`src/rtl/decoder_seq.sv`:
```
`default_nettype none
// ============================================================================
// Module   : decoder_seq
// Brief    : Registered binary-to-one-hot decoder with output enable, a
//            valid/ready load port and an optional auto-scan mode enabled
//            by the DECODER_SEQ_SCAN_EN macro.
// Revision : 1.0 - initial release
// ============================================================================
module decoder_seq #(
    parameter int SEL_W   = 3,
    parameter int DWELL_W = 4
) (
    input  logic                    clk,
    input  logic                    rst_n,
    input  logic                    en,
    input  logic                    s_valid,
    input  logic [SEL_W-1:0]        s,
    output logic                    s_ready,
    input  logic                    scan,
    input  logic [DWELL_W-1:0]      dwell,
    output logic [(2**SEL_W)-1:0]   x,
    output logic [SEL_W-1:0]        cur,
    output logic                    wrap
);

    localparam int OUT_W = 2**SEL_W;
    localparam logic [SEL_W-1:0] c_idx_max = SEL_W'(OUT_W - 1);
    localparam logic [OUT_W-1:0] c_one     = OUT_W'(1);

    logic               r_s_ready;
    logic [SEL_W-1:0]   r_cur;
    logic [OUT_W-1:0]   r_x;
    logic               w_load;
    logic [SEL_W-1:0]   w_cur_next;
    logic [OUT_W-1:0]   w_x_next;

    assign w_load   = s_valid & r_s_ready;
    assign w_x_next = en ? (c_one << w_cur_next) : '0;

`ifdef DECODER_SEQ_SCAN_EN

    typedef enum logic [0:0] {
        ST_STATIC = 1'b0,
        ST_SCAN   = 1'b1
    } state_t;

    state_t             r_state;
    state_t             w_state_next;
    logic [DWELL_W-1:0] r_cnt;
    logic [DWELL_W-1:0] w_cnt_next;
    logic               r_wrap;
    logic               w_wrap_next;

    // A load always wins over a scan step; the counter restarts from dwell
    // whenever it is not actively counting down in SCAN.
    always_comb begin
        w_cur_next   = w_load ? s : r_cur;
        w_cnt_next   = dwell;
        w_wrap_next  = 1'b0;
        w_state_next = scan ? ST_SCAN : ST_STATIC;
        if (r_state == ST_SCAN && scan && !w_load) begin
            if (r_cnt == '0) begin
                w_cur_next  = r_cur + SEL_W'(1);
                w_wrap_next = (r_cur == c_idx_max);
            end else begin
                w_cnt_next  = r_cnt - DWELL_W'(1);
            end
        end
    end

    always_ff @(posedge clk) begin
        if (!rst_n) begin
            r_state   <= ST_STATIC;
            r_cnt     <= '0;
            r_wrap    <= 1'b0;
            r_cur     <= '0;
            r_x       <= '0;
            r_s_ready <= 1'b0;
        end else begin
            r_state   <= w_state_next;
            r_cnt     <= w_cnt_next;
            r_wrap    <= w_wrap_next;
            r_cur     <= w_cur_next;
            r_x       <= w_x_next;
            r_s_ready <= 1'b1;
        end
    end

    assign wrap = r_wrap;

`else

    logic w_unused_scan;

    assign w_unused_scan = ^{scan, dwell};
    assign w_cur_next    = w_load ? s : r_cur;

    always_ff @(posedge clk) begin
        if (!rst_n) begin
            r_cur     <= '0;
            r_x       <= '0;
            r_s_ready <= 1'b0;
        end else begin
            r_cur     <= w_cur_next;
            r_x       <= w_x_next;
            r_s_ready <= 1'b1;
        end
    end

    assign wrap = 1'b0;

`endif

    assign s_ready = r_s_ready;
    assign cur     = r_cur;
    assign x       = r_x;

endmodule
`default_nettype wire

```
`config.mk`:
```
export PLATFORM = ihp-sg13g2
export DESIGN_NAME = decoder_seq
export DESIGN_NICKNAME = d
export VERILOG_FILES = /design/src/rtl/decoder_seq.sv
export SDC_FILE = /design/constraint.sdc
export NUM_CORES = 1
export LEC_CHECK = 0
export BUFFER_PORTS_ARGS = -buffer_cell sg13g2_buf_2
export CORE_AREA = 24 24 87 90
export CTS_BUF_LIST = sg13g2_buf_16
export DETAILED_ROUTE_END_ITERATION = 10
export DIE_AREA = 0 0 111 114
export SKIP_LAST_GASP = 1
export SLEW_MARGIN = 10
export SYNTH_ARGS = -nofsm -noshare
export SYNTH_HDL_FRONTEND = slang
export SYNTH_SLANG_ARGS = --single-unit
```
`constraint.sdc`:
```
create_clock -name clk -period 2.5 [get_ports clk]
set_clock_uncertainty 0.2 [all_clocks]
set_input_delay 0.25 -clock clk [delete_from_list [all_inputs] [get_ports clk]]
set_output_delay 0.25 -clock clk [all_outputs]
set_load 0.02 [all_outputs]
```
# == Word level (Yosys, flattened, before mapping) ==
# Cells that the tools add are included.
# word_totals
out_inout_bits,13
in_bits,12
elab_cells,8
regBits,12
# op_classes
shifts,1
reduce_logical,1
n_bitwise,1
muxes,2
# op_table
cell,n
$shl A1 B3 Y8 const A,1
$mux W3,1
$reduce_and A2 Y1,1
$and A1 B1 Y1,1
$mux W1,1

# == Longest topological paths before layout ==
# Gate-level depths: netlist (run 1).
# depth
depth_word,3
depth_mapped,3
depth_no_buf,3

# == Worst setup path before layout (run 1) ==
# No wires, ideal clock.
# synth_timing
kind,register to register
startpoint,"register r_s_ready, in the netlist s_ready"
endpoint,"register r_x[1], in the netlist x[1]"
n_path_buf,0
path_stages_with_launch,4
arrival_ns,0.653
slack_ns,1.507
period_less_slack_ns,0.993
setup_time_ns,0.140
t_required_ns,2.160
path_cell_list,dfrbpq_1 > nand2_2 > a21o_2 > nor4_1
# synth_between
elab_chain_len,3
# synth_lines
element,line_no,text
"start, declared",30,logic r_s_ready;
"start signal, assigned",102,r_s_ready <= 1'b0;
"start signal, assigned",106,r_s_ready <= 1'b1;
$and A1 B1 Y1,37,assign w_load = s_valid & r_s_ready;
$mux W3,96,assign w_cur_next = w_load ? s : r_cur;
$shl A1 B3 Y8,38,assign w_x_next = en ? (c_one << w_cur_next) : '0;
"end signal, assigned",105,r_x <= w_x_next;
"end, declared",32,logic [OUT_W-1:0] r_x;
# No other way between the ends.
# A chain may end at the register's enable or synchronous reset.

# == Final worst setup path (run 1) ==
# Ends and elaborated chain as after synthesis.

==> results.ini, run 1 <==
[detailed_routing]
drt_iter0_drc = 42
wl_um = 1610
final_antenna_net_count = 0
drc = 0
wl_per_cell_um = 23.6
drtPass1Iterations = 3
vias = 356
drt-vias-per-instance = 5.24

[finish]
final_cells = 68
syn2layout_area_growth_pct = 43.9
num_antenna_cells = 0
drive_above_1_share_pct = 33.8
layout.nets = 82
stdcell_area_mm2 = 0.00122

[clocking]
hold_buffers = 0
cts_tree = done
cts_max_level = 1
root_buffer = buf_16
insertion_delay_ns = 0.12
numCtsBuffers = 3
cts_resized = 0
clk_pin_slew_ns = 0.02
cts.sinks = 12
cts_setup_buffers = 0
clockBufferDepth = 2

[synthesis]
synth_cells = 37
ys_seq_area_share_pct = 69.4
syn_area_um2 = 847
syn_area_per_cell_um2 = 22.9
synth_cell_types = 12
synth-warning-count = 1
synth-seq-cells = 12

[setup_path]
critPathMaxStageDelay_ns = 0.22
rr_endpoint = x[1]
path_class = flop to flop
required_ns = 2.27
path_cells = nand2_2 > a21o_2 > nor4_1
r2r_cells = 3
r2r_setup_slack_ns = 1.47
r2r-start = s_ready
arrival_ns = 0.80
slowest_stage = dfrbpq_1
path_max_fanout = 6
worstSetupEndpointType = flop
worstSetupStartpointType = flop

[timing]
slew_headroom_pct = 92.1
finalSetupViolCount = 0
rsz0062_at_grt = no
finalMaxSlewViolations = 0
max_freq_ghz = 0.969
finalCritPeriodShare_pct = 41.3
period_minus_slack_ns = 1.03
drv_fanout = 0
final_hold_viol_count = 0
hold_ws_ns = 0.0440
tns_ns = 0
worstMarginPinSlew_ns = 0.199

[floorplanning]
tap_cells = 0
ios = 25
fp.dieH_um = 114
core_area_mm2 = 0.00380
start_util_pct = 22.3
fp.dieW_um = 111
die_area_mm2 = 0.0127
core.rowCount = 16

[min_path]
worstHoldStart = rst_n
hold_path.class = input pin to flop
hold_path_depth = 1
holdPathEnd = s_ready

[global_routing]
antenna_found_initial = 0
grt_usage_pct = 1.92
grt_pass1_wl_um = 2480
gr-total-overflow = 0
grt_pass1_vias = 334
grt_max_degree = 9

[power]
power_density_mw_per_mm2 = 427
leakage_nw = 169
peakVddDrop_mv = 0.454

[placement]
numPortBuffers = 18
routabilityCongestion = 0.512
dpl_cell_area_mm2 = 0.00108
dpl.hpwl_um = 1380
place_inst = 65

[flow_run]
maxCapViolCount = 0

[outcome]
outcome = finished clean

[critical path, delay by kind of cell, from the launching register on]
family / cells / cell delay [ns]
DFF: 1 / 0.22
AOI/OAI and AO/OA: 1 / 0.19
and+or+nand+nor: 2 / 0.28
[state kept, by name (all words and copies together), names as in the netlist]
signal and flops:
cur 3, s_ready 1, x 8
[cell usage in the layout, fill, tap and decap left out, drive strengths merged]
cell,synthesis,layout
buf,1,21
dfrbpq,12,12
tiehi,1,12
nor4,8,8
and3,3,3
a21oi,3,3
and2,3,3
a21o,3,3
nand2,2,2
tielo,1,1
[metal layers]
layer | up-vias | GRT usage, % | routed length, um
Metal5 | - | 0 | 0
Metal4 | 0 | 0 | 0
Metal3 | 0 | 2.87 | 739
Metal1 | 198 | - | -
Metal2 | 158 | 5.13 | 868
[Yosys cell counts]
cell	count	area, um2
tielo	1	7.26
a21oi_1	3	27.2
a21o_1	2	25.4
and3_1	3	38.1
nor4_1	8	87.1
a21o_2	1	14.5
buf_1	1	7.26
dfrbpq_1	12	588
tiehi	1	7.26
nand2_2	1	10.9
and2_1	3	27.2
nand2_1	1	7.26
[final cells by class]
cell class | instances | area (um2)
fillers | 250 | 2580
flip-flops and latches | 12 | 588
multi-input cells | 22 | 238
repair buffers | 18 | 163
clock buffers | 3 | 136
tie cells | 13 | 94.3
[how the worst max path moves through the flow]
stage / startpoint / to / cells past startpoint
2_1_floorplan: s_ready / x[1] / 3
4_1_cts: s_ready / x[1] / 3
3_3_place_gp: s_valid / x[1] / 4
5_1_grt: s_ready / x[1] / 3
6_report: s_ready / x[1] / 3
3_5_place_dp: s_valid / x[1] / 4
[kinds of logic after synthesis]
kind of cell | after synthesis | share of synthesized area (%)
AND/OR/NAND/NOR | 16 | 20.1
flip-flops | 12 | 69.4
AO/OA/AOI/OAI | 6 | 7.92
other | 2 | 1.71
buffers and inverters | 1 | 0.857
[where the power goes]
part	internal (mW)	switching (mW)	total (mW)
Combinational	0.00894	0.0157	0.0247
Sequential	0.266	0.00184	0.268
Clock	0.174	0.0532	0.228
Total	0.450	0.0708	0.521
[per-stage QoR]
step	utilization (%)	total power, mW	setup WS [ns]
2_1_floorplan	-	0.284	1.51
3_3_place_gp	28.5	0.294	1.40
3_5_place_dp	28.5	0.295	1.39
4_1_cts	32.1	0.523	1.48
5_1_grt	32.1	0.534	1.38
6_report	32.1	0.521	1.47
Power figures use the tool's default switching activity.
==> run 2, diff against run 1 <==
==> constraint.sdc (replaced) <==
create_clock -name clk -period 0.85 [get_ports clk]
set_clock_uncertainty 0.2 [all_clocks]
set_input_delay 0.085 -clock clk [delete_from_list [all_inputs] [get_ports clk]]
set_output_delay 0.085 -clock clk [all_outputs]
set_load 0.02 [all_outputs]
==> results.ini, run 2 (same netlist as run 1, synthesis figures left out) <==
[outcome]
outcome = finished with violations
violations = setup timing

[timing]
tns_ns = -1.34  ; -1.34 ns
worstMarginPinSlew_ns = 0.257  ; +0.0581 ns
final_hold_viol_count = 0  ; unchanged
slew_headroom_pct = 89.7  ; -2.3 points
finalMaxSlewViolations = 0  ; unchanged
rsz0062_at_grt = yes
period_minus_slack_ns = 1.00  ; -0.0323 ns
setup_slack_ns = -0.150  ; -1.62 ns
finalSetupViolCount = 11  ; +11
max_freq_ghz = 1.00  ; +3.2%
drv_fanout = 0  ; unchanged
finalCritPeriodShare_pct = 118  ; +76 points

[detailed_routing]
drt-metal2-wl_um = 1240  ; +42%
wl_um = 1940  ; +21%
drt_iter0_drc = 45  ; +7.1%
vias = 368  ; +3.4%
wl_metal3_um = 708  ; -4.2%
wl_per_cell_um = 24.9  ; +5.5%
final_antenna_net_count = 0  ; unchanged
drtPass1Iterations = 4  ; +1
drt-vias-per-instance = 4.72  ; -9.9%
drc = 0  ; unchanged
dr_wl_metal4_um = 0  ; unchanged

[global_routing]
grt_pass1_vias = 403  ; +21%
grt_pass1_wl_um = 2890  ; +17%
grt_max_degree = 9  ; unchanged
grt_usage_pct = 2.28  ; +0.36 points
antenna_found_initial = 0  ; unchanged
gr-total-overflow = 0  ; unchanged

[finish]
final-seq-area_um2 = 590  ; +0.31%
drive_above_1_share_pct = 47.4  ; +14 points
final_cell_mix = 18 x buf_2, 12 x tiehi, 11 x dfrbpq_1
num_antenna_cells = 0  ; unchanged
stdcell_area_mm2 = 0.00141  ; +16%
layout_commonest_cell = buf_2
layout.nets = 91  ; +11%
syn2layout_area_growth_pct = 66.4
multi_input_area_um2 = 339  ; +43%
largest_reg_flops = 8  ; unchanged
fillCellCount = 258  ; +3.2%

[clocking]
cts_max_level = 1  ; unchanged
root_buffer = buf_16
clk_pin_slew_ns = 0.02  ; about the same
clockBufferDepth = 2  ; unchanged
cts.sinks = 12  ; unchanged
insertion_delay_ns = 0.12  ; about the same
cts_tree = done
numCtsBuffers = 3  ; unchanged

[setup_path]
startpoint = s_ready
r2r-start = s_ready
r2r_setup_slack_ns = -0.15  ; -1.62 ns
slowest_stage = a21o_2
critPathMaxStageDelay_ns = 0.21  ; about the same
path_cells = nand2_2 > a21o_2 > nor4_2
endpoint = x[1]
r2r_cells = 3  ; unchanged
path_class = flop to flop
rr_endpoint = x[1]
required_ns = 0.63  ; -1.64 ns
path_max_fanout = 6  ; unchanged
arrival_ns = 0.78  ; -0.02 ns
worstSetupStartpointType = flop
worstSetupEndpointType = flop

[floorplanning]
fp.dieH_um = 114  ; unchanged
die_area_mm2 = 0.0127  ; unchanged
fp.dieW_um = 111  ; unchanged
core.rowCount = 16  ; unchanged
start_util_pct = 22.3  ; unchanged
tap_cells = 0  ; unchanged
core_area_mm2 = 0.00380  ; unchanged
ios = 25  ; unchanged

[flow_run]
maxCapViolCount = 0  ; unchanged

[power]
leakage_nw = 155  ; -8.5%
peakVddDrop_mv = 2.82  ; +520%
power_density_mw_per_mm2 = 1120  ; +160%

[placement]
dpl.hpwl_um = 1540  ; +11%
numPortBuffers = 18  ; unchanged
routabilityCongestion = 0.494  ; -3.4%
dpl_cell_area_mm2 = 0.00114  ; +5.5%

[min_path]
hold_path.class = input pin to flop

## run 2: how the worst min path moves through the flow
stage | start | depth (start not counted) | end
5_1_grt | rst_n | 3 | cur[2]
4_1_cts | rst_n | 3 | cur[2]
3_3_place_gp | rst_n | 2 | s_ready
3_5_place_dp | rst_n | 2 | s_ready
2_1_floorplan | rst_n | 0 | s_ready
6_report | rst_n | 3 | cur[2]
## run 2: per-stage QoR
stage          utilization [%]  setup WS (ns)  hold slack [ns]  instances  total power [mW]
6_report                  37.1         -0.150           0.0129         78              1.57
5_1_grt                   37.1         -0.176           0.0301         78              1.61
4_1_cts                   36.2        -0.0984           0.0119         78              1.58
3_5_place_dp              30.1         -0.126           0.0824         72             0.877
3_3_place_gp              30.1         -0.102           0.0788         72             0.874
2_1_floorplan                -        -0.0756          -0.0829         48             0.837
## run 2: area by class of cell
| type | count | share of cell area [%] |
|---|---|---|
| Clock buffer | 3 | 9.65 |
| Clock inverter | 1 | 0.386 |
| Timing Repair Buffer | 27 | 17.4 |
| Sequential cell | 12 | 41.8 |
| Multi-Input combinational cell | 22 | 24.1 |
| Tie cell | 13 | 6.69 |
## run 2: worst max-delay path, delay by kind of cell (launching register included)
kind             cells  cell delay, ns
AO/OA/AOI/OAI        1            0.21
AND/OR/NAND/NOR      2            0.25
flip-flops           1            0.20
## run 2: report_power, final
part           internal (mW)  switching, mW
Sequential             0.785        0.00593
Combinational         0.0398         0.0619
Clock                  0.517          0.163
## run 2: per-layer routing
| layer | up-vias | global-route usage, % | part of all wire (%) |
|---|---|---|---|
| Metal5 | - | 0 | 0 |
| Metal3 | 0 | 3.07 | 36 |
| Metal1 | 217 | - | - |
| Metal4 | 0 | 0 | 0 |
| Metal2 | 151 | 6.56 | 64 |
## run 2: what timing repair did
| action | in CTS | in global routing |
|---|---|---|
| cloned | 0 | 0 |
| setup buffers | 1 | 0 |
| endpoints found under the hold margin | 1 | 0 |
| gates resized for setup | 9 | 3 |
| setup endpoints to repair | 11 | 11 |
| pin swaps | 3 | 7 |
| hold buffers | 1 | 0 |
==> run 3, diff against run 2 <==
--- a/config.mk
+++ b/config.mk
@@ -10,6 +10,7 @@
 export CTS_BUF_LIST = sg13g2_buf_16
 export DETAILED_ROUTE_END_ITERATION = 10
 export DIE_AREA = 0 0 111 114
+export RECOVER_POWER = 100
 export SKIP_LAST_GASP = 1
 export SLEW_MARGIN = 10
 export SYNTH_ARGS = -nofsm -noshare
==> results.ini, run 3 (same netlist as run 1, synthesis figures left out) <==
[detailed_routing]
wl_um = 1950  ; +0.31%
drt_iter0_drc = 36  ; -20%
drtPass1Iterations = 3  ; -1
drc = 0  ; unchanged
vias = 371  ; +0.82%
wl_per_cell_um = 25.0  ; +0.31%
drt-vias-per-instance = 4.76  ; +0.82%
final_antenna_net_count = 0  ; unchanged

[min_path]
hold_path.class = input pin to flop

[placement]
routabilityCongestion = 0.494  ; unchanged
pre_cts_ws_ns = -0.126  ; unchanged
numPortBuffers = 18  ; unchanged
dpl.hpwl_um = 1540  ; unchanged

[clocking]
cts_max_level = 1  ; unchanged
insertion_delay_ns = 0.12  ; about the same
clockBufferDepth = 2  ; unchanged
cts_tree = done
cts.sinks = 12  ; unchanged
root_buffer = buf_16
numCtsBuffers = 3  ; unchanged
clk_pin_slew_ns = 0.02  ; about the same

[setup_path]
arrival_ns = 0.78  ; about the same
path_class = flop to flop
critPathMaxStageDelay_ns = 0.21  ; about the same
path_max_fanout = 6  ; unchanged
worstSetupStartpointType = flop
slowest_stage = a21o_2
required_ns = 0.63  ; about the same
worstSetupEndpointType = flop
path_cells = nand2_2 > a21o_2 > nor4_2

[floorplanning]
core.rowCount = 16  ; unchanged
die_area_mm2 = 0.0127  ; unchanged
tap_cells = 0  ; unchanged
fp.dieW_um = 111  ; unchanged
core_area_mm2 = 0.00380  ; unchanged
ios = 25  ; unchanged
start_util_pct = 22.3  ; unchanged
fp.dieH_um = 114  ; unchanged

[global_routing]
antenna_found_initial = 0  ; unchanged
grt_pass1_vias = 403  ; unchanged
use_metal4_pct = 0  ; unchanged
grtUsagemetal3_pct = 3.07  ; unchanged
grt_usage_pct = 2.28  ; unchanged
grt_max_degree = 9  ; unchanged
gr-usage-metal2_pct = 6.56  ; unchanged
grt_pass1_wl_um = 2890  ; unchanged
grt_busiest_layer = Metal2
gr-total-overflow = 0  ; unchanged

[timing]
setup_slack_ns = -0.151  ; -0.000355 ns
max_freq_ghz = 0.999  ; about the same
worstMarginPinSlew_ns = 0.260  ; +0.00283 ns
slew_headroom_pct = 89.6  ; -0.11 points
finalMaxSlewViolations = 0  ; unchanged
final_hold_viol_count = 0  ; unchanged
finalCritPeriodShare_pct = 118  ; about the same
finalSetupViolCount = 11  ; unchanged
drv_fanout = 0  ; unchanged
rsz0062_at_grt = yes
hold_ws_ns = 0.0137  ; +0.000830 ns
period_minus_slack_ns = 1.00  ; +0.000355 ns

[finish]
multi_input_area_um2 = 339  ; unchanged
layout_commonest_cell = buf_1
layout.nets = 91  ; unchanged
final-seq-area_um2 = 590  ; unchanged
num_antenna_cells = 0  ; unchanged
largest_reg_flops = 8  ; unchanged
syn2layout_area_growth_pct = 64.0
drive_above_1_share_pct = 33.3  ; -14 points
final_cell_mix = 18 x buf_1, 12 x tiehi, 11 x dfrbpq_1
fillCellCount = 258  ; unchanged

[power]
peakVddDrop_mv = 2.82  ; about the same
power_density_mw_per_mm2 = 1130  ; +1.3%
leakage_nw = 155  ; +0.41%

[outcome]
outcome = finished with violations
violations = setup timing

[flow_run]
maxCapViolCount = 0  ; unchanged

-- run 3: cell count changes in the layout (fill, tap and decap cells not counted) --
| cell | change |
|---|---|
| buf_1 | +11 |
| buf_2 | -11 |
-- run 3: stage by stage --
stage | utilization [%] | instances | cell area, um2 | power [mW] | TNS (ns)
after floorplan | - | 48 | 929 | 0.837 | -0.476
after global placement | 30.1 | 72 | 1140 | 0.874 | -0.687
after detailed placement | 30.1 | 72 | 1140 | 0.877 | -0.916
after CTS | 36.2 | 78 | 1380 | 1.58 | -0.929
after global routing | 36.5 | 78 | 1390 | 1.61 | -1.80
final | 36.5 | 78 | 1390 | 1.57 | -1.33
-- run 3: repair_timing --
item                                   4_1_cts  5_1_grt
endpoints found under the hold margin        1        0
hold buffers                                 1        0
setup buffers                                1        0
pin swaps                                    3        7
gates resized for setup                      9        3
setup endpoints to repair                   11       11
-- run 3: routing by layer --
| metal | vias to the layer above | routed length [um] |
|---|---|---|
| Metal5 | - | 0 |
| Metal4 | 0 | 0 |
| Metal3 | 0 | 703 |
| Metal2 | 154 | 1250 |
| Metal1 | 217 | - |
-- run 3: area by class of cell --
cell class | instances | area share (%)
multi-input combinational | 22 | 24.4
clock inverter | 1 | 0.392
sequential | 12 | 42.4
tie | 13 | 6.79
clock buffer | 3 | 9.79
timing repair buffer | 27 | 16.2
-- run 3: final timing paths --
kind | from | endpoint | slack (ns) | cells after the start
worst max-delay path | s_ready | x[1] | -0.15 | 3
worst min-delay path | rst_n | cur[2] | 0.01 | 3
worst max register to register | s_ready | x[1] | -0.15 | 3
worst min register to register | cur[0] | x[3] | 0.22 | 2
-- run 3: critical path: cells and delay by family, from the launching register on --
| family | cells | cell delay (ns) |
|---|---|---|
| AND/OR/NAND/NOR | 2 | 0.25 |
| AO/OA/AOI/OAI | 1 | 0.21 |
| flip-flops | 1 | 0.20 |
-- run 3: where the power goes --
part           total (mW)  switching (mW)  internal [mW]
clock               0.681           0.164          0.517
combinational      0.0988          0.0617         0.0371
sequential          0.790         0.00590          0.785
total                1.57           0.232           1.34
